This design was run with a modified .lib file in place of the original IHP SG13G2 PDK's. Gate delays, capacitances and power were changed (see the excerpt below), so these are not the results of the original IHP SG13G2. The PDK's .lef, .gds and wire RC files are unchanged.

==> config.mk <==
export PLATFORM = ihp-sg13g2
export DESIGN_NAME = pipeline_hazard_ctrl
export DESIGN_NICKNAME = d
export VERILOG_FILES = /design/src/rtl/pipeline_hazard_ctrl.sv
export SDC_FILE = /design/constraint.sdc
export NUM_CORES = 1
export LEC_CHECK = 0
export BUFFER_PORTS_ARGS = -buffer_cell sg13g2_buf_2
export CAP_MARGIN = 5
export CORE_MARGIN = 22
export CORE_UTILIZATION = 56
export DETAILED_ROUTE_END_ITERATION = 16
export LIB_FILES = /design/modified/sg13g2_stdcell_typ_1p20V_25C.lib
export PLACE_DENSITY = 0.82
export SYNTH_ARGS = -nofsm -noshare
export SYNTH_HDL_FRONTEND = slang
export SYNTH_SLANG_ARGS = --single-unit
==> constraint.sdc <==
create_clock -name clk -period 1.1 [get_ports clk]
set_input_delay 0.165 -clock clk [delete_from_list [all_inputs] [get_ports clk]]
set_output_delay 0.165 -clock clk [all_outputs]
set_load 0.1 [all_outputs]
==> src/rtl/pipeline_hazard_ctrl.sv <==
// Hazard and stall controller for the 5-stage pipeline: per-stage enable/hold/bubble/flush
// controls, data-memory request sequencing, saturating perf counters and a sticky timeout flag.
module pipeline_hazard_ctrl #(
    parameter int unsigned CNT_W      = 32,
    parameter int unsigned WAIT_LIMIT = 255
) (
    input  logic             clk,
    input  logic             reset,
    input  logic [4:0]       ifid_rs1,
    input  logic [4:0]       ifid_rs2,
    input  logic             ifid_uses_rs2,
    input  logic             idex_memread,
    input  logic [4:0]       idex_rd,
    input  logic             exmem_memread,
    input  logic             exmem_memwrite,
    input  logic             exmem_branch_taken,
    input  logic             dmem_ready,
    output logic             dmem_req,
    output logic             pc_write,
    output logic             ifid_write,
    output logic             idex_bubble,
    output logic             ifid_flush,
    output logic             idex_flush,
    output logic             exmem_flush,
    output logic             idex_hold,
    output logic             exmem_hold,
    output logic             memwb_bubble,
    output logic [CNT_W-1:0] stall_cycles,
    output logic [CNT_W-1:0] flush_count,
    output logic             mem_timeout
);

    localparam int unsigned WAIT_W = 16;
    localparam logic [WAIT_W-1:0] WAIT_MAX = {WAIT_W{1'b1}};
    localparam logic [WAIT_W-1:0] WAIT_LIM = WAIT_W'(WAIT_LIMIT);
    localparam logic [CNT_W-1:0]  CNT_MAX  = {CNT_W{1'b1}};

    typedef enum logic {
        ST_RUN      = 1'b0,
        ST_MEM_WAIT = 1'b1
    } state_e;

    state_e            state_q, state_d;
    logic [WAIT_W-1:0] wait_cnt_q, wait_cnt_d;
    logic [CNT_W-1:0]  stall_q, stall_d;
    logic [CNT_W-1:0]  flush_q, flush_d;
    logic              timeout_q, timeout_d;

    logic memop;
    logic freeze;
    logic load_use_hit;
    logic branch_flush;
    logic lu_stall;

    // Event decode; reset masks every event so nothing is counted while it is held.
    assign memop        = exmem_memread | exmem_memwrite;
    assign freeze       = !reset && !dmem_ready && ((state_q == ST_MEM_WAIT) || memop);
    assign load_use_hit = idex_memread && (idex_rd != 5'd0) &&
                          ((idex_rd == ifid_rs1) || (ifid_uses_rs2 && (idex_rd == ifid_rs2)));
    assign branch_flush = !reset && !freeze && exmem_branch_taken;
    assign lu_stall     = !reset && !freeze && !exmem_branch_taken && load_use_hit;

    // State register
    always_ff @(posedge clk) begin
        if (reset) begin
            state_q <= ST_RUN;
        end else begin
            state_q <= state_d;
        end
    end

    // Next-state logic
    always_comb begin
        state_d = state_q;
        case (state_q)
            ST_RUN: begin
                if (memop && !dmem_ready) begin
                    state_d = ST_MEM_WAIT;
                end
            end
            ST_MEM_WAIT: begin
                if (dmem_ready) begin
                    state_d = ST_RUN;
                end
            end
            default: state_d = ST_RUN;
        endcase
    end

    // Output decode: memory wait > branch flush > load-use stall
    always_comb begin
        dmem_req     = 1'b0;
        pc_write     = 1'b1;
        ifid_write   = 1'b1;
        idex_bubble  = 1'b0;
        ifid_flush   = 1'b0;
        idex_flush   = 1'b0;
        exmem_flush  = 1'b0;
        idex_hold    = 1'b0;
        exmem_hold   = 1'b0;
        memwb_bubble = 1'b0;
        if (reset) begin
            pc_write     = 1'b0;
            ifid_write   = 1'b0;
            ifid_flush   = 1'b1;
            idex_flush   = 1'b1;
            exmem_flush  = 1'b1;
            memwb_bubble = 1'b1;
        end else begin
            dmem_req = memop || (state_q == ST_MEM_WAIT);
            if (freeze) begin
                pc_write     = 1'b0;
                ifid_write   = 1'b0;
                idex_hold    = 1'b1;
                exmem_hold   = 1'b1;
                memwb_bubble = 1'b1;
            end else if (branch_flush) begin
                ifid_flush  = 1'b1;
                idex_flush  = 1'b1;
                exmem_flush = 1'b1;
            end else if (lu_stall) begin
                pc_write    = 1'b0;
                ifid_write  = 1'b0;
                idex_bubble = 1'b1;
            end
        end
    end

    // Wait counter, timeout flag and performance counter next values
    always_comb begin
        wait_cnt_d = wait_cnt_q;
        stall_d    = stall_q;
        flush_d    = flush_q;
        if (freeze) begin
            if (state_q == ST_RUN) begin
                wait_cnt_d = WAIT_W'(1);
            end else if (wait_cnt_q != WAIT_MAX) begin
                wait_cnt_d = wait_cnt_q + WAIT_W'(1);
            end
        end else begin
            wait_cnt_d = '0;
        end
        timeout_d = timeout_q || (freeze && (wait_cnt_d >= WAIT_LIM));
        if ((freeze || lu_stall) && (stall_q != CNT_MAX)) begin
            stall_d = stall_q + CNT_W'(1);
        end
        if (branch_flush && (flush_q != CNT_MAX)) begin
            flush_d = flush_q + CNT_W'(1);
        end
    end

    always_ff @(posedge clk) begin
        if (reset) begin
            wait_cnt_q <= '0;
            stall_q    <= '0;
            flush_q    <= '0;
            timeout_q  <= 1'b0;
        end else begin
            wait_cnt_q <= wait_cnt_d;
            stall_q    <= stall_d;
            flush_q    <= flush_d;
            timeout_q  <= timeout_d;
        end
    end

    assign stall_cycles = stall_q;
    assign flush_count  = flush_q;
    assign mem_timeout  = timeout_q;

endmodule

==> ihp-sg13g2_excerpts/config.mk <==
# Some lines of ihp-sg13g2/config.mk
# A value set with ?= is a default, which the design's own settings replace.
export DONT_USE_CELLS += \
sg13g2_lgcp_1 \
sg13g2_sighold \
sg13g2_slgcp_1 \
sg13g2_dfrbp_2
export IO_PLACER_V ?= Metal2
export IO_PLACER_H ?= Metal3
export MIN_ROUTING_LAYER    ?= Metal2
export MAX_ROUTING_LAYER    ?= Metal5
==> ihp-sg13g2_excerpts/tech.lef <==
# Some lines of ihp-sg13g2/lef/sg13g2_tech.lef
LAYER Metal2
  TYPE ROUTING ;
  DIRECTION VERTICAL ;
  PITCH 0.48 ;
  WIDTH 0.20 ;
END Metal2
LAYER Metal3
  TYPE ROUTING ;
  DIRECTION HORIZONTAL ;
  PITCH 0.42 ;
  WIDTH 0.20 ;
END Metal3
LAYER Metal4
  TYPE ROUTING ;
  DIRECTION VERTICAL ;
  PITCH 0.48 ;
  WIDTH 0.20 ;
END Metal4
LAYER Metal5
  TYPE ROUTING ;
  DIRECTION HORIZONTAL ;
  PITCH 0.42 ;
  WIDTH 0.20 ;
END Metal5
# Some lines of ihp-sg13g2/lef/sg13g2_stdcell.lef
SITE CoreSite
  CLASS CORE ;
  SIZE 0.48 BY 3.78 ;
END CoreSite
==> ihp-sg13g2_excerpts/setRC.tcl <==
# Some lines of ihp-sg13g2/setRC.tcl
# Resistance in kohm and capacitance in pF, per um of wire. Final timing uses extracted values instead.
set_layer_rc -layer Metal2 -resistance 2.53519E-03 -capacitance 1.69121E-04
set_layer_rc -layer Metal3 -resistance 1.54329E-03 -capacitance 1.82832E-04
set_layer_rc -layer Metal4 -resistance 6.31424E-04 -capacitance 1.66454E-04
set_layer_rc -layer Metal5 -resistance 6.84051E-04 -capacitance 8.57431E-05
set_wire_rc -signal -resistance 2.07259E-03 -capacitance 1.73072E-04
set_wire_rc -clock -resistance 2.48603E-03 -capacitance 1.44812E-04
==> ihp-sg13g2_excerpts/modified/cells.lib <==
/* Modified .lib (not the original IHP SG13G2 values) */
/* An excerpt, not the whole library; the values are the modified ones that the flow read. Cells:
   for some kinds of gate, the type with the most total area after synthesis of run 1. It also
   covers part of the worst setup path after layout of run 1. Some of that path's arcs have their
   delay table, with only the index points near the path's slews and loads. Where several tables fit
   an arc's edges, the slowest sets its delay; tables that set no delay on this path are left out.
   Further tables are examples, with their first few index points only. Everything else is left out.
   */
/* /design/modified/sg13g2_stdcell_typ_1p20V_25C.lib (modified) */
library (sg13g2_stdcell_typ_1p20V_25C) {
  delay_model : table_lookup;
  capacitive_load_unit (1,pf);
  leakage_power_unit : "1pW";
  time_unit : "1ns";
  voltage_unit : "1V";
  input_threshold_pct_fall : 50;
  input_threshold_pct_rise : 50;
  nom_voltage : 1.2;
  output_threshold_pct_fall : 50;
  output_threshold_pct_rise : 50;
  slew_lower_threshold_pct_fall : 20;
  slew_lower_threshold_pct_rise : 20;
  slew_upper_threshold_pct_fall : 80;
  slew_upper_threshold_pct_rise : 80;
  power_lut_template (POWER_7x7ds1) {
    variable_1 : input_transition_time;
    variable_2 : total_output_net_capacitance;
  }
  lu_table_template (TIMING_DELAY_7x7ds1) {
    variable_1 : input_net_transition;
    variable_2 : total_output_net_capacitance;
  }
  power_lut_template (passive_POWER_7x1ds1) {
    variable_1 : input_transition_time;
  }
  cell (sg13g2_a21oi_1) {
    area : 9.072;
    cell_leakage_power : 81.2787;
    pin (Y) {
      direction : "output";
      function : "!((A1*A2)+B1)";
      max_capacitance : 0.3;
    }
    pin (A1) {
      direction : "input";
      capacitance : 0.00298378;
      rise_capacitance : 0.00295606;
      fall_capacitance : 0.0030115;
    }
    pin (A2) {
      direction : "input";
      capacitance : 0.003019;
      rise_capacitance : 0.00306486;
      fall_capacitance : 0.00297313;
    }
    pin (B1) {
      direction : "input";
      capacitance : 0.00284951;
      rise_capacitance : 0.00291931;
      fall_capacitance : 0.00277971;
    }
  }
  cell (sg13g2_a221oi_1) {
    area : 14.5152;
    pin (Y) {
      direction : "output";
      function : "!((A1*A2)+(B1*B2)+C1)";
      max_capacitance : 0.3;
      timing () {
        related_pin : "A2";
        timing_sense : negative_unate;
        timing_type : combinational;
        when : "(A1 * B1 * !B2 * !C1)";
        cell_rise (TIMING_DELAY_7x7ds1) {
          index_1 ("0.0186, 0.0966");
          index_2 ("0.001, 0.0234");
          values ( \
            "0.067614, 0.181419", \
            "0.0848662, 0.199388" \
          );
        }
      }
    }
    pin (A1) {
      direction : "input";
      capacitance : 0.00293688;
      rise_capacitance : 0.00291184;
      fall_capacitance : 0.00296193;
    }
    pin (A2) {
      direction : "input";
      capacitance : 0.00297245;
      rise_capacitance : 0.00302025;
      fall_capacitance : 0.00292465;
    }
    pin (B1) {
      direction : "input";
      capacitance : 0.00289528;
      rise_capacitance : 0.00288705;
      fall_capacitance : 0.00290352;
    }
    pin (B2) {
      direction : "input";
      capacitance : 0.00299038;
      rise_capacitance : 0.0030544;
      fall_capacitance : 0.00292638;
    }
    pin (C1) {
      direction : "input";
      capacitance : 0.00282734;
      rise_capacitance : 0.00290404;
      fall_capacitance : 0.00275065;
    }
  }
  cell (sg13g2_and2_1) {
    area : 9.072;
    cell_leakage_power : 101.831;
    pin (X) {
      direction : "output";
      function : "(A*B)";
      max_capacitance : 0.3;
      timing () {
        related_pin : "A";
        timing_sense : positive_unate;
        timing_type : combinational;
        cell_rise (TIMING_DELAY_7x7ds1) {
          index_1 ("0.0186, 0.0966");
          index_2 ("0.001, 0.0234, 0.039");
          values ( \
            "0.0397785, 0.0810492, 0.107271", \
            "0.0590923, 0.100947, 0.127123" \
          );
        }
      }
    }
    pin (A) {
      direction : "input";
      capacitance : 0.00279682;
      rise_capacitance : 0.00279881;
      fall_capacitance : 0.00279481;
    }
    pin (B) {
      direction : "input";
      capacitance : 0.00278973;
      rise_capacitance : 0.00284845;
      fall_capacitance : 0.00273101;
    }
  }
  cell (sg13g2_buf_1) {
    area : 7.2576;
    cell_leakage_power : 72.8092;
    pin (X) {
      direction : "output";
      function : "A";
      max_capacitance : 0.3;
    }
    pin (A) {
      direction : "input";
      capacitance : 0.00248973;
      rise_capacitance : 0.002522;
      fall_capacitance : 0.00245746;
    }
  }
  cell (sg13g2_buf_2) {
    area : 9.072;
    pin (X) {
      direction : "output";
      function : "A";
      max_capacitance : 0.6;
      timing () {
        related_pin : "A";
        timing_sense : positive_unate;
        timing_type : combinational;
        cell_fall (TIMING_DELAY_7x7ds1) {
          index_1 ("0.0186, 0.0966, 0.174");
          index_2 ("0.0468, 0.078, 0.1296");
          values ( \
            "0.061284, 0.078853, 0.107592", \
            "0.0800745, 0.097686, 0.126408", \
            "0.0929535, 0.110642, 0.139358" \
          );
        }
      }
    }
    pin (A) {
      direction : "input";
      capacitance : 0.00288119;
      rise_capacitance : 0.0029293;
      fall_capacitance : 0.00283307;
    }
  }
  cell (sg13g2_dfrbpq_1) {
    area : 48.9888;
    cell_leakage_power : 336.941;
    pin (Q) {
      direction : "output";
      function : "IQ";
      max_capacitance : 0.3;
      timing () {
        related_pin : "CLK";
        timing_sense : non_unate;
        timing_type : rising_edge;
        cell_fall (TIMING_DELAY_7x7ds1) {
          index_1 ("0.0186, 0.0966, 0.174");
          index_2 ("0.0234, 0.039");
          values ( \
            "0.144291, 0.168174", \
            "0.170329, 0.194306", \
            "0.187754, 0.211705" \
          );
        }
      }
    }
    pin (CLK) {
      direction : "input";
      capacitance : 0.00301895;
      rise_capacitance : 0.00323659;
      fall_capacitance : 0.00276504;
      internal_power () {
        rise_power (passive_POWER_7x1ds1) {
          index_1 ("0.0186, 0.0966, 0.174");
          values ( \
            "0.00994212, 0.00959445, 0.00961821" \
          );
        }
      }
    }
    pin (D) {
      direction : "input";
      capacitance : 0.00154739;
      rise_capacitance : 0.00153639;
      fall_capacitance : 0.00155839;
    }
    pin (RESET_B) {
      direction : "input";
      capacitance : 0.00554446;
      rise_capacitance : 0.00555528;
      fall_capacitance : 0.00553543;
    }
    ff (IQ,IQN) {
      clear : "RESET_B'";
      clocked_on : "CLK";
      next_state : "D";
    }
  }
  cell (sg13g2_inv_1) {
    area : 5.4432;
    cell_leakage_power : 79.384;
    pin (Y) {
      direction : "output";
      function : "!(A)";
      max_capacitance : 0.3;
      timing () {
        related_pin : "A";
        timing_sense : negative_unate;
        timing_type : combinational;
        cell_rise (TIMING_DELAY_7x7ds1) {
          index_1 ("0.0186, 0.0966, 0.174");
          index_2 ("0.001, 0.0234, 0.039");
          values ( \
            "0.0131614, 0.054334, 0.0820077", \
            "0.0254934, 0.0815226, 0.110299", \
            "0.031654, 0.103059, 0.135192" \
          );
        }
      }
    }
    pin (A) {
      direction : "input";
      capacitance : 0.00381371;
      rise_capacitance : 0.00388254;
      fall_capacitance : 0.00374489;
    }
  }
  cell (sg13g2_mux2_1) {
    area : 18.144;
    cell_leakage_power : 261.119;
    pin (X) {
      direction : "output";
      function : "(!S*A0)+(S*A1)";
      max_capacitance : 0.3;
      timing () {
        related_pin : "A0";
        timing_sense : positive_unate;
        timing_type : combinational;
        cell_rise (TIMING_DELAY_7x7ds1) {
          index_1 ("0.0186, 0.0966, 0.174");
          index_2 ("0.001, 0.0234, 0.039");
          values ( \
            "0.0396589, 0.0751092, 0.0973921", \
            "0.0574862, 0.0931036, 0.115435", \
            "0.0696176, 0.105683, 0.128086" \
          );
        }
      }
    }
    pin (A0) {
      direction : "input";
      capacitance : 0.00275274;
      rise_capacitance : 0.00279478;
      fall_capacitance : 0.0027107;
    }
    pin (A1) {
      direction : "input";
      capacitance : 0.00285576;
      rise_capacitance : 0.00289763;
      fall_capacitance : 0.0028139;
    }
    pin (S) {
      direction : "input";
      capacitance : 0.00499981;
      rise_capacitance : 0.00504562;
      fall_capacitance : 0.00495399;
    }
  }
  cell (sg13g2_nand4_1) {
    area : 10.8864;
    cell_leakage_power : 109.886;
    pin (Y) {
      direction : "output";
      function : "!(A*B*C*D)";
      max_capacitance : 0.3;
      timing () {
        related_pin : "A";
        timing_sense : negative_unate;
        timing_type : combinational;
        cell_rise (TIMING_DELAY_7x7ds1) {
          index_1 ("0.0186, 0.0966");
          index_2 ("0.001, 0.0234, 0.039");
          values ( \
            "0.0253466, 0.0843997, 0.12461", \
            "0.0488485, 0.124618, 0.166042" \
          );
        }
      }
    }
    pin (A) {
      direction : "input";
      capacitance : 0.00330168;
      rise_capacitance : 0.00333784;
      fall_capacitance : 0.00326552;
    }
    pin (B) {
      direction : "input";
      capacitance : 0.00346189;
      rise_capacitance : 0.00357303;
      fall_capacitance : 0.00335074;
    }
    pin (C) {
      direction : "input";
      capacitance : 0.00348343;
      rise_capacitance : 0.00360918;
      fall_capacitance : 0.00335768;
    }
    pin (D) {
      direction : "input";
      capacitance : 0.00344924;
      rise_capacitance : 0.00358946;
      fall_capacitance : 0.00330903;
    }
  }
  cell (sg13g2_nor2_1) {
    area : 7.2576;
    cell_leakage_power : 62.1926;
    pin (Y) {
      direction : "output";
      function : "!(A+B)";
      max_capacitance : 0.3;
      internal_power () {
        related_pin : "B";
        rise_power (POWER_7x7ds1) {
          index_1 ("0.0186, 0.0966, 0.174");
          index_2 ("0.001, 0.0234, 0.039");
          values ( \
            "0.00203968, 0.00242118, 0.00242347", \
            "0.00196351, 0.00218989, 0.00222233", \
            "0.00210421, 0.0021697, 0.00218708" \
          );
        }
      }
    }
    pin (A) {
      direction : "input";
      capacitance : 0.00383126;
      rise_capacitance : 0.00379535;
      fall_capacitance : 0.00386717;
    }
    pin (B) {
      direction : "input";
      capacitance : 0.00367802;
      rise_capacitance : 0.00377089;
      fall_capacitance : 0.00358513;
    }
  }
  cell (sg13g2_nor2_2) {
    area : 10.8864;
    pin (Y) {
      direction : "output";
      function : "!(A+B)";
      max_capacitance : 0.3;
      timing () {
        related_pin : "A";
        timing_sense : negative_unate;
        timing_type : combinational;
        cell_fall (TIMING_DELAY_7x7ds1) {
          index_1 ("0.0186, 0.0966, 0.174");
          index_2 ("0.001, 0.0234");
          values ( \
            "0.0141869, 0.0304901", \
            "0.0293339, 0.0551796", \
            "0.0378533, 0.0718728" \
          );
        }
      }
    }
    pin (A) {
      direction : "input";
      capacitance : 0.00731218;
      rise_capacitance : 0.00725458;
      fall_capacitance : 0.00736979;
    }
    pin (B) {
      direction : "input";
      capacitance : 0.00706144;
      rise_capacitance : 0.00724641;
      fall_capacitance : 0.00687646;
    }
  }
  cell (sg13g2_o21ai_1) {
    area : 9.072;
    cell_leakage_power : 106.378;
    pin (Y) {
      direction : "output";
      function : "!((A1+A2)*B1)";
      max_capacitance : 0.3;
      timing () {
        related_pin : "A1";
        timing_sense : negative_unate;
        timing_type : combinational;
        cell_rise (TIMING_DELAY_7x7ds1) {
          index_1 ("0.0186, 0.0966");
          index_2 ("0.001, 0.0234, 0.039");
          values ( \
            "0.0634994, 0.212446, 0.314435", \
            "0.0905809, 0.24323, 0.345488" \
          );
        }
      }
    }
    pin (A1) {
      direction : "input";
      capacitance : 0.00431558;
      rise_capacitance : 0.00443415;
      fall_capacitance : 0.00419702;
    }
    pin (A2) {
      direction : "input";
      capacitance : 0.00427597;
      rise_capacitance : 0.00451525;
      fall_capacitance : 0.00403668;
    }
    pin (B1) {
      direction : "input";
      capacitance : 0.00410833;
      rise_capacitance : 0.00422351;
      fall_capacitance : 0.00399314;
    }
  }
  cell (sg13g2_or3_1) {
    area : 12.7008;
    cell_leakage_power : 75.5923;
    pin (X) {
      direction : "output";
      function : "(A+B+C)";
      max_capacitance : 0.3;
    }
    pin (A) {
      direction : "input";
      capacitance : 0.00259423;
      rise_capacitance : 0.00260481;
      fall_capacitance : 0.00258366;
    }
    pin (B) {
      direction : "input";
      capacitance : 0.00252763;
      rise_capacitance : 0.00256438;
      fall_capacitance : 0.00249088;
    }
    pin (C) {
      direction : "input";
      capacitance : 0.00240308;
      rise_capacitance : 0.00249939;
      fall_capacitance : 0.00230678;
    }
  }
  cell (sg13g2_or4_1) {
    area : 14.5152;
    pin (X) {
      direction : "output";
      function : "(A+B+C+D)";
      max_capacitance : 0.3;
      timing () {
        related_pin : "A";
        timing_sense : positive_unate;
        timing_type : combinational;
        cell_fall (TIMING_DELAY_7x7ds1) {
          index_1 ("0.0186, 0.0966");
          index_2 ("0.001, 0.0234");
          values ( \
            "0.104342, 0.153044", \
            "0.119006, 0.167695" \
          );
        }
      }
    }
    pin (A) {
      direction : "input";
      capacitance : 0.00258785;
      rise_capacitance : 0.00260102;
      fall_capacitance : 0.00257468;
    }
    pin (B) {
      direction : "input";
      capacitance : 0.00249715;
      rise_capacitance : 0.00253225;
      fall_capacitance : 0.00246206;
    }
    pin (C) {
      direction : "input";
      capacitance : 0.00246439;
      rise_capacitance : 0.00251537;
      fall_capacitance : 0.00241342;
    }
    pin (D) {
      direction : "input";
      capacitance : 0.00238229;
      rise_capacitance : 0.00248657;
      fall_capacitance : 0.00227801;
    }
  }
  cell (sg13g2_tiehi) {
    area : 7.2576;
    cell_leakage_power : 64.4534;
    pin (L_HI) {
      direction : "output";
      function : "1";
    }
  }
  cell (sg13g2_xnor2_1) {
    area : 14.5152;
    cell_leakage_power : 233.72;
    pin (Y) {
      direction : "output";
      function : "!(A^B)";
      max_capacitance : 0.3;
      timing () {
        related_pin : "A";
        timing_sense : non_unate;
        timing_type : combinational;
        cell_rise (TIMING_DELAY_7x7ds1) {
          index_1 ("0.0186, 0.0966");
          index_2 ("0.001, 0.0234");
          values ( \
            "0.0353575, 0.12117", \
            "0.0532596, 0.142079" \
          );
        }
      }
      internal_power () {
        related_pin : "B";
        rise_power (POWER_7x7ds1) {
          index_1 ("0.0186, 0.0966");
          index_2 ("0.001, 0.0234");
          values ( \
            "0.00795466, 0.0079216", \
            "0.00761747, 0.00777512" \
          );
        }
      }
    }
    pin (A) {
      direction : "input";
      capacitance : 0.00494718;
      rise_capacitance : 0.00497638;
      fall_capacitance : 0.00491797;
    }
    pin (B) {
      direction : "input";
      capacitance : 0.00447771;
      rise_capacitance : 0.00449646;
      fall_capacitance : 0.00445897;
    }
  }
}
Results with the modified .lib:
; ---- After elaboration in Yosys (flattened, before gate mapping)
; Cells that the tools add are included.
[word_totals]
register_bits = 82
output_inout_bits = 75
[op_classes]
n_addsub = 3
order_cmp = 1
n_eq_ne = 5
n_mux = 21
bitwise = 2
n_reduce_logical = 22
[ops]
columns = cell, count
row1 = $add A32 B1 Y32 const B, 2
row2 = $ne A32 B32 Y1 const B, 2
row3 = $mux W16, 3
row4 = $mux W1, 17
row5 = $add A16 B1 Y16 const B, 1
row6 = $ge A16 B8 Y1 const B, 1
row7 = $ne A16 B16 Y1 const B, 1
row8 = $logic_and A1 B1 Y1, 13
row9 = $eq A5 B5 Y1, 2
row10 = $reduce_bool A5 Y1, 1
row11 = $logic_not A1 Y1, 4
row12 = $logic_or A1 B1 Y1, 4
row13 = $pmux W1 S2, 1
row14 = $not A1 Y1, 1
row15 = $or A1 B1 Y1, 1

; ---- Depth between registers and ports, before layout
; Gate-level depths: netlist of run 1.
[logic_depth]
word_depth = 11
ltp_mapped = 9
ltp_nobuf = 6

; ---- Worst setup path after synthesis of run 1
; OpenSTA, ideal clock, no wires.
[synth_timing]
path_kind = input -> output
startpoint = input exmem_memread
endpoint = output pc_write
arrival_ns = 1.536
slack_ns = -0.601
stages = 4
cell_sequence = nor3_1 > o21ai_1 > nor2_1 > buf_1
[synth_between]
elab_chain_len = 11
[synth_rtl]
columns = element, line
row1 = start: declaration, 14  ; input logic exmem_memread,
row2 = $or A1 B1 Y1 *, 56  ; assign memop = exmem_memread | exmem_memwrite;
row3 = $logic_or A1 B1 Y1 *, 57  ; assign freeze = !reset && !dmem_ready && ((state_q == ST_MEM_WAIT) || memop);
row4 = $logic_and A1 B1 Y1 *, 57
row5 = $logic_not A1 Y1, "60, 61"
row6 = $logic_and A1 B1 Y1, "60, 61"
row7 = $logic_and A1 B1 Y1 (2 in series), 61  ; assign lu_stall = !reset && !freeze && !exmem_branch_taken && load_use_hit;
row8 = $mux W1 (2 in series), --
row9 = $mux W1 * (2 in series), --
row10 = end: declaration, 19  ; output logic pc_write,
; Mark *: on every way between the ends. The rest lies on a longest branch, timed or not.

; ---- Worst setup path in the final report of run 1
[layout_timing]
startpoint = register state_q
endpoint = output pc_write
[layout_between]
elab_chain_len = 10
[layout_rtl]
columns = element, line
row1 = start: declaration, 43  ; state_e state_q, state_d;
row2 = start signal: assignment, 68  ; state_q <= state_d;
row3 = $logic_or A1 B1 Y1 *, 57
row4 = $logic_and A1 B1 Y1 *, 57
row5 = $logic_not A1 Y1, "60, 61"
row6 = $logic_and A1 B1 Y1, "60, 61"
row7 = $logic_and A1 B1 Y1 (2 in series), 61
row8 = $mux W1, 121  ; end else if (lu_stall) begin
row9 = $mux W1, 117  ; end else if (branch_flush) begin
row10 = $mux W1 *, 111  ; if (freeze) begin
row11 = $mux W1 *, 102  ; if (reset) begin
; Marks and branches as above.

; ---- The excerpt's cells in the synthesized netlist of run 1
[synth_cell_usage]
columns = cell, count, area_um2
row1 = dfrbpq_1, 82, 4017.1
row2 = nor2_1, 74, 537.1
row3 = xnor2_1, 31, 450.0
row4 = nand4_1, 26, 283.0
row5 = a21oi_1, 26, 235.9
row6 = mux2_1, 9, 163.3
row7 = buf_1, 21, 152.4
row8 = and2_1, 15, 136.1
row9 = inv_1, 25, 136.1
row10 = o21ai_1, 15, 136.1
row11 = or3_1, 6, 76.2
row12 = a221oi_1, 4, 58.1
row13 = or4_1, 3, 43.5
row14 = buf_2, 4, 36.3
row15 = tiehi, 1, 7.3
row16 = other types (19), 169, 1899.6
row17 = all cells, 511, 8367.9

; ---- Worst setup path after layout of run 1, arc by arc
; Extracted parasitics: loads include the wires, and delays are computed at the effective capacitance, not at the whole load.
[layout_launch]
path_kind = register -> output
launch_clk_at_ns = 0.1577
[layout_path_arcs]
columns = cell, pins, edges, input_wire_delay_ns, input_transition_ns, load_cap_pF, arc_delay_ns
row1 = dfrbpq_1, CLK -> Q, rise -> fall, 0.0000, 0.0154, 0.0297, 0.1526
row2 = or4_1, A -> X, fall -> fall, 0.0002, 0.0667, 0.0149, 0.1435
row3 = a221oi_1, A2 -> Y, fall -> rise, 0.0003, 0.0452, 0.0082, 0.1101
row4 = nor2b_1, B_N -> Y, rise -> rise, 0.0000, 0.0944, 0.0222, 0.1374
row5 = nor2_2, A -> Y, rise -> fall, 0.0003, 0.1185, 0.0068, 0.0391
row6 = buf_2, A -> X, fall -> fall, 0.0000, 0.0256, 0.1033, 0.0934
[layout_capture]
arrival_ns = 0.8363
t_required_ns = 0.9350
slack_ns = 0.0987

Results with the modified .lib:
==> impl_metrics.tcl, run 1 <==
set metrics [dict create \
    status "complete, but fails checks" \
    violations "max-fanout violations" \
    die_w_um 166 \
    drt-wirelength-per-cell_um 22.1 \
    vdd_drop_max_v 0.00734 \
    yosys_warnings 1 \
    n_antenna_cell 0 \
    slew_violations 0 \
    cts_tree "built" \
    dr.pass1.iters 4 \
    gp_congestion 0.555 \
    port-buffer-count 97 \
    period_needed_ns 1.00 \
    netlist.area_leader.share 0.480 \
    area_growth_pct 24.0 \
    io_pins 98 \
    grt_max_degree 17 \
    holdPathStages 2 \
    fin_nets 743 \
    holdBufCountCts 0 \
    drv_fanout 1 \
    grt.total_usage 0.0818 \
    core_area_sq_mm 0.0147 \
    yosys-top-cells-area "dfrbpq_1 (48%), nor2_1 (6.4%), xnor2_1 (5.4%), xor2_1 (4.7%), nand4_1 (3.4%)" \
    drc 0 \
    p_per_area_mw_per_mm2 571 \
    synth_cell_types 34 \
    clockBufferDepth 2 \
    fin_crit_sh 0.910 \
    required_ns 0.94 \
    power_leakage_uw 0.315 \
    grt_pass1_vias 4179 \
    insertion_delay_ns 0.16 \
    root_buffer "buf_4" \
    ff2ff_path_depth 6 \
    vias_per_cell 5.59 \
    hp-start "dmem_ready" \
    synth.largest_area_cell "dfrbpq_1" \
    cts.clk_slew.worst_paths_ns 0.02 \
    synth_area_per_cell_sq_um 16.4 \
    final_hold_viol_count 0 \
    cts_resized 0 \
    hp-class "in2reg" \
    dieHeight_um 166 \
    grt_first_pass_wirelength_um 26500 \
    cp-end-kind "output port" \
    post-cts-setup-buffers 0 \
    cp_max_fo 5 \
    htreeDepth 4 \
    rrSetupSlack_ns 0.11 \
    startpoint_type "flip-flop" \
    relSlewSlack 0.915 \
    synth_cells 511 \
    syn_area_sq_mm 0.00837 \
    utilization 0.703 \
    first_iter_violations 285 \
    cts.sinks 82 \
    drive_gt1_frac 0.210 \
    regToRegEndpoint "stall_cycles[10]" \
    num_tap_cells 0 \
    tns_ns 0 \
    fp-row-count 32 \
    via_count 4089 \
    min_to "state_q" \
    whs_ns 0.0918 \
    drtAntennaViolNets 0 \
    synthFlopType "dfrbpq_1" \
    die_area_sq_mm 0.0276 \
    start_util 0.567 \
    cts_buffers 17 \
    finalClockSkew_ns 0.00387 \
    worstPathArrival_ns 0.84 \
    worst_slew_pin_slew_ns 0.214 \
    gr-total-overflow 0 \
    worstSetupPathType "reg2out" \
    antenna_found_initial 0 \
    rsz0062_at_grt "false" \
    clock.fmax_mhz 999 \
    drt_wl_total_um 16200 \
    ys_seq_area_frac 0.480 \
    drv_cap 0 \
    synth_seq_cells 82 \
    dp_hpwl_um 13000 \
    r2r-start "state_q" \
    setup_viol 0 \
]
## critical path, cell delays in order, from the launching register on
cell      delay [ns]
dfrbpq_1        0.15
or4_1           0.14
a221oi_1        0.11
nor2b_1         0.14
nor2_2          0.04
buf_2           0.09
## final cells by class
cell class / instances / area (sq um)
Fill cell: 729 / 4370
Sequential cell: 82 / 4050
Multi-Input combinational cell: 369 / 3860
Timing Repair Buffer: 143 / 1210
Tie cell: 82 / 595
Clock buffer: 31 / 519
Inverter: 25 / 136
## kinds of logic after synthesis
| kind of cell | count (synthesis) | share of synthesized area |
|---|---|---|
| AND/OR/NAND/NOR | 252 | 0.282 |
| flip-flops | 82 | 0.480 |
| buffers and inverters | 59 | 0.0588 |
| XOR/XNOR | 58 | 0.101 |
| AO/OA/AOI/OAI | 50 | 0.0585 |
| multiplexers | 9 | 0.0195 |
| other | 1 | 0.000867 |
## stage by stage
step | cells | cell area (sq um) | total power, uW | setup slack (ns)
3_5_place_dp | 701 | 9850 | 4000 | 0.0875
4_1_cts | 732 | 10400 | 5960 | 0.0698
6_report | 732 | 10400 | 5920 | 0.0987
5_1_grt | 732 | 10400 | 6120 | 0.00861
2_1_floorplan | 592 | 9010 | 3940 | -0.412
3_3_place_gp | 701 | 9850 | 4000 | 0.128
## synth_stat cells (all sizes together) (5+ instances only)
library cell and instances:
a21oi 26, nand2b 5, o21ai 15, dfrbpq 82
xnor2 31, inv 25, and4 9, nand3 26
nor2b 8, xor2 27, buf 34, or3 6
mux2 9, nand2 26, and2 15, nor3 21
nor2 74, nand4 26, nor4 23
## power breakdown
group	switching, uW	total [uW]	internal (uW)
Clock	862	1930	1070
Combinational	251	322	70.5
Sequential	9.93	3670	3660
Total	1120	5920	4800
## state kept, by name, indices dropped and copies added, names as in the netlist
register,count
flush_count,32
mem_timeout,1
stall_cycles,32
state_q,1
wait_cnt_q,16
## per-layer routing
metal | track usage | vias to the layer above | wire (um) | part of all wire
Metal1 | - | 2167 | - | -
Metal3 | 0.118 | 83 | 6640 | 0.41
Metal5 | 0 | - | 0 | 0
Metal2 | 0.221 | 1839 | 9140 | 0.57
Metal4 | 0.000487 | 0 | 392 | 0.024
## worst max path at each step
stage          slack [ns]  cells past startpoint               end      startpoint
6_report              0.1                      5          pc_write         state_q
5_1_grt             0.009                      8   flush_count[23]  flush_count[7]
4_1_cts              0.07                      5          pc_write         state_q
3_5_place_dp         0.09                      7  stall_cycles[10]      idex_rd[0]
3_3_place_gp         0.13                      7  stall_cycles[10]   exmem_memread
2_1_floorplan       -0.41                      4          pc_write   exmem_memread
## layout by cell type (no fill, tap or decap)
| master | Yosys | routed |
|---|---|---|
| tiehi | 1 | 82 |
| xnor2_1 | 31 | 31 |
| a22oi_1 | 2 | 2 |
| inv_1 | 25 | 25 |
| dfrbpq_2 | 0 | 16 |
| buf_8 | 4 | 16 |
| xor2_1 | 27 | 27 |
| and2_1 | 15 | 15 |
| nand3_1 | 26 | 26 |
| a21oi_1 | 26 | 26 |
| or2_1 | 4 | 4 |
| dfrbpq_1 | 82 | 66 |
| a221oi_1 | 4 | 4 |
| buf_2 | 4 | 111 |
| nor2b_1 | 8 | 8 |
| and4_1 | 7 | 7 |
| nor4_1 | 20 | 20 |
| nor2_1 | 74 | 73 |
| mux2_1 | 9 | 9 |
| or3_1 | 6 | 6 |
| nor3_1 | 19 | 18 |
| nand2b_1 | 5 | 5 |
| nand2_1 | 26 | 26 |
| nand3b_1 | 4 | 4 |
| or4_2 | 1 | 1 |
| a21o_1 | 3 | 3 |
| or4_1 | 3 | 3 |
| nor3_2 | 2 | 3 |
| buf_4 | 5 | 1 |
| and3_1 | 1 | 1 |
| nand4_1 | 26 | 26 |
| and4_2 | 2 | 2 |
| o21ai_1 | 15 | 15 |
| buf_1 | 21 | 46 |
| nor2_2 | 0 | 1 |
| nor4_2 | 3 | 3 |
No activity file was read; power rests on OpenSTA's default activity.
==> inputs of run 2 (changes only) <==
- CTS_BUF_LIST: default -> sg13g2_buf_4 sg13g2_buf_8 sg13g2_buf_16
Results with the modified .lib:
==> run 2 against run 1 <==
The flow still finishes with violations (max-fanout violations). Cell count increased by 0.27%. Worst hold slack improved by 0.031 ns. Fmax decreased by 3.7%. Worst setup slack got worse by 0.039 ns. Sequential cell count unchanged. Critical endpoint unchanged. Largest power group unchanged.
==> impl_metrics.tcl, run 2 (synthesis results as in run 1) <==
set metrics [dict create \
    htreeDepth 4 \
    n_fill_cell 689 \
    hp-class "in2reg" \
    finalInstanceArea_sq_mm 0.0107 \
    first_iter_violations 197 \
    grt_pass1_vias 4157 \
    grt_max_degree 17 \
    final_common_cell "buf_2" \
    via_count 4119 \
    clock.fmax_mhz 961 \
    fin_crit_sh 0.946 \
    status "complete, but fails checks" \
    setup_viol 0 \
    antenna_found_initial 0 \
    finalClockSkew_ns 0.0131 \
    port-buffer-count 97 \
    final_hold_viol_count 0 \
    drv_cap 0 \
    p_per_area_mw_per_mm2 637 \
    tns_ns 0 \
    cp-end-kind "output port" \
    required_ns 0.94 \
    p_total_uw 6820 \
    core_area_sq_mm 0.0147 \
    fin_cells 734 \
    violations "max-fanout violations" \
    root_buffer "buf_4" \
    slew_violations 0 \
    drt-wirelength-per-cell_um 22.5 \
    cts_tree "built" \
    drt-metal2-wl_um 9370 \
    grt_first_pass_wirelength_um 26700 \
    dp_slack_ns 0.0875 \
    vdd_drop_max_v 0.0136 \
    drtAntennaViolNets 0 \
    cp_max_fo 5 \
    dieHeight_um 166 \
    n_antenna_cell 0 \
    die_area_sq_mm 0.0276 \
    drt_wl_total_um 16500 \
    worst_slew_pin_slew_ns 0.214 \
    dp_hpwl_um 13000 \
    rsz0062_at_grt "true" \
    dr.pass1.iters 4 \
    clockBufferDepth 2 \
    drv_fanout 1 \
    worstPathArrival_ns 0.88 \
    die_w_um 166 \
    gp_congestion 0.555 \
    num_tap_cells 0 \
    gr-total-overflow 0 \
    final_cell_mix "buf_2 (98), tiehi (82), nor2_1 (73), dfrbpq_1 (66), buf_1 (46)" \
    cts.clk_slew.worst_paths_ns 0.01 \
    drive_gt1_frac 0.195 \
    period_needed_ns 1.04 \
    placed_area_sq_mm 0.00985 \
    vias_per_cell 5.61 \
    cts_buffers 17 \
    area_growth_pct 27.9 \
    worstSetupPathType "reg2out" \
    fin_nets 745 \
    seqCellArea_sq_mm 0.00405 \
    fp-row-count 32 \
    cts.sinks 82 \
    start_util 0.567 \
    grt.total_usage 0.0826 \
    route.metal3.wl_um 6590 \
    power_leakage_uw 0.301 \
    dr_wl_metal4_um 535 \
    timing.final.ws_setup_ns 0.0597 \
    insertion_delay_ns 0.23 \
    drc 0 \
    place_inst 701 \
    relSlewSlack 0.915 \
    startpoint_type "flip-flop" \
    io_pins 98 \
    multi_input_comb_area_sq_mm 0.00387 \
]
## run 2: changes by cell type in the layout (fill, tap and decap cells not counted)
cell	before	now
buf_16	0	16
buf_8	16	0
inv_1	25	39
buf_2	111	98
a21oi_1	26	25
a21oi_2	0	1
dlygate4sd3_1	0	1
nor2b_1	8	7
nor2b_2	0	1
## run 2: worst max-delay path: stages (launching register included)
cell and delay (ns):
dfrbpq_1 0.15, or4_1 0.15, a221oi_1 0.12, nor2b_2 0.11, nor2_2 0.03, buf_2 0.09
## run 2: final cells by class
cell class,instances,area share
flip-flops and latches,82,0.378
multi-input cells,369,0.362
repair buffers,145,0.116
clock buffers,17,0.0692
tie cells,82,0.0556
inverters,25,0.0127
clock inverters,14,0.00712
## run 2: through the flow
step | hold slack, ns | util
detailed placement | 0.182 | 0.668
global placement | 0.181 | 0.668
finish | 0.123 | 0.726
CTS | 0.0162 | 0.724
floorplan | 0.197 | -
global route | 0.104 | 0.726
## run 2: worst paths after layout
| kind | end | cells past startpoint | from | slack, ns |
|---|---|---|---|---|
| min | mem_timeout | 3 | reset | 0.12 |
| min reg2reg | mem_timeout | 2 | mem_timeout | 0.18 |
| max | pc_write | 5 | state_q | 0.06 |
| max reg2reg | stall_cycles[10] | 6 | state_q | 0.11 |
## run 2: timing repair
action,in CTS,in global routing
setup buffers,0,1
hold buffers,0,1
endpoints found under the hold margin,0,1
resized for setup,0,2
endpoints found under the setup margin,0,7
## run 2: per-layer routing
metal   global-route usage  vias up  share of wire
Metal2               0.225     1839           0.57
Metal4            0.000487        0          0.032
Metal5                   0        -              0
Metal3               0.118      108           0.40
Metal1                   -     2172              -
## run 2: power by group
part	switching [uW]	internal [uW]
registers	9.79	3660
logic	253	72.7
clock network	1080	1740
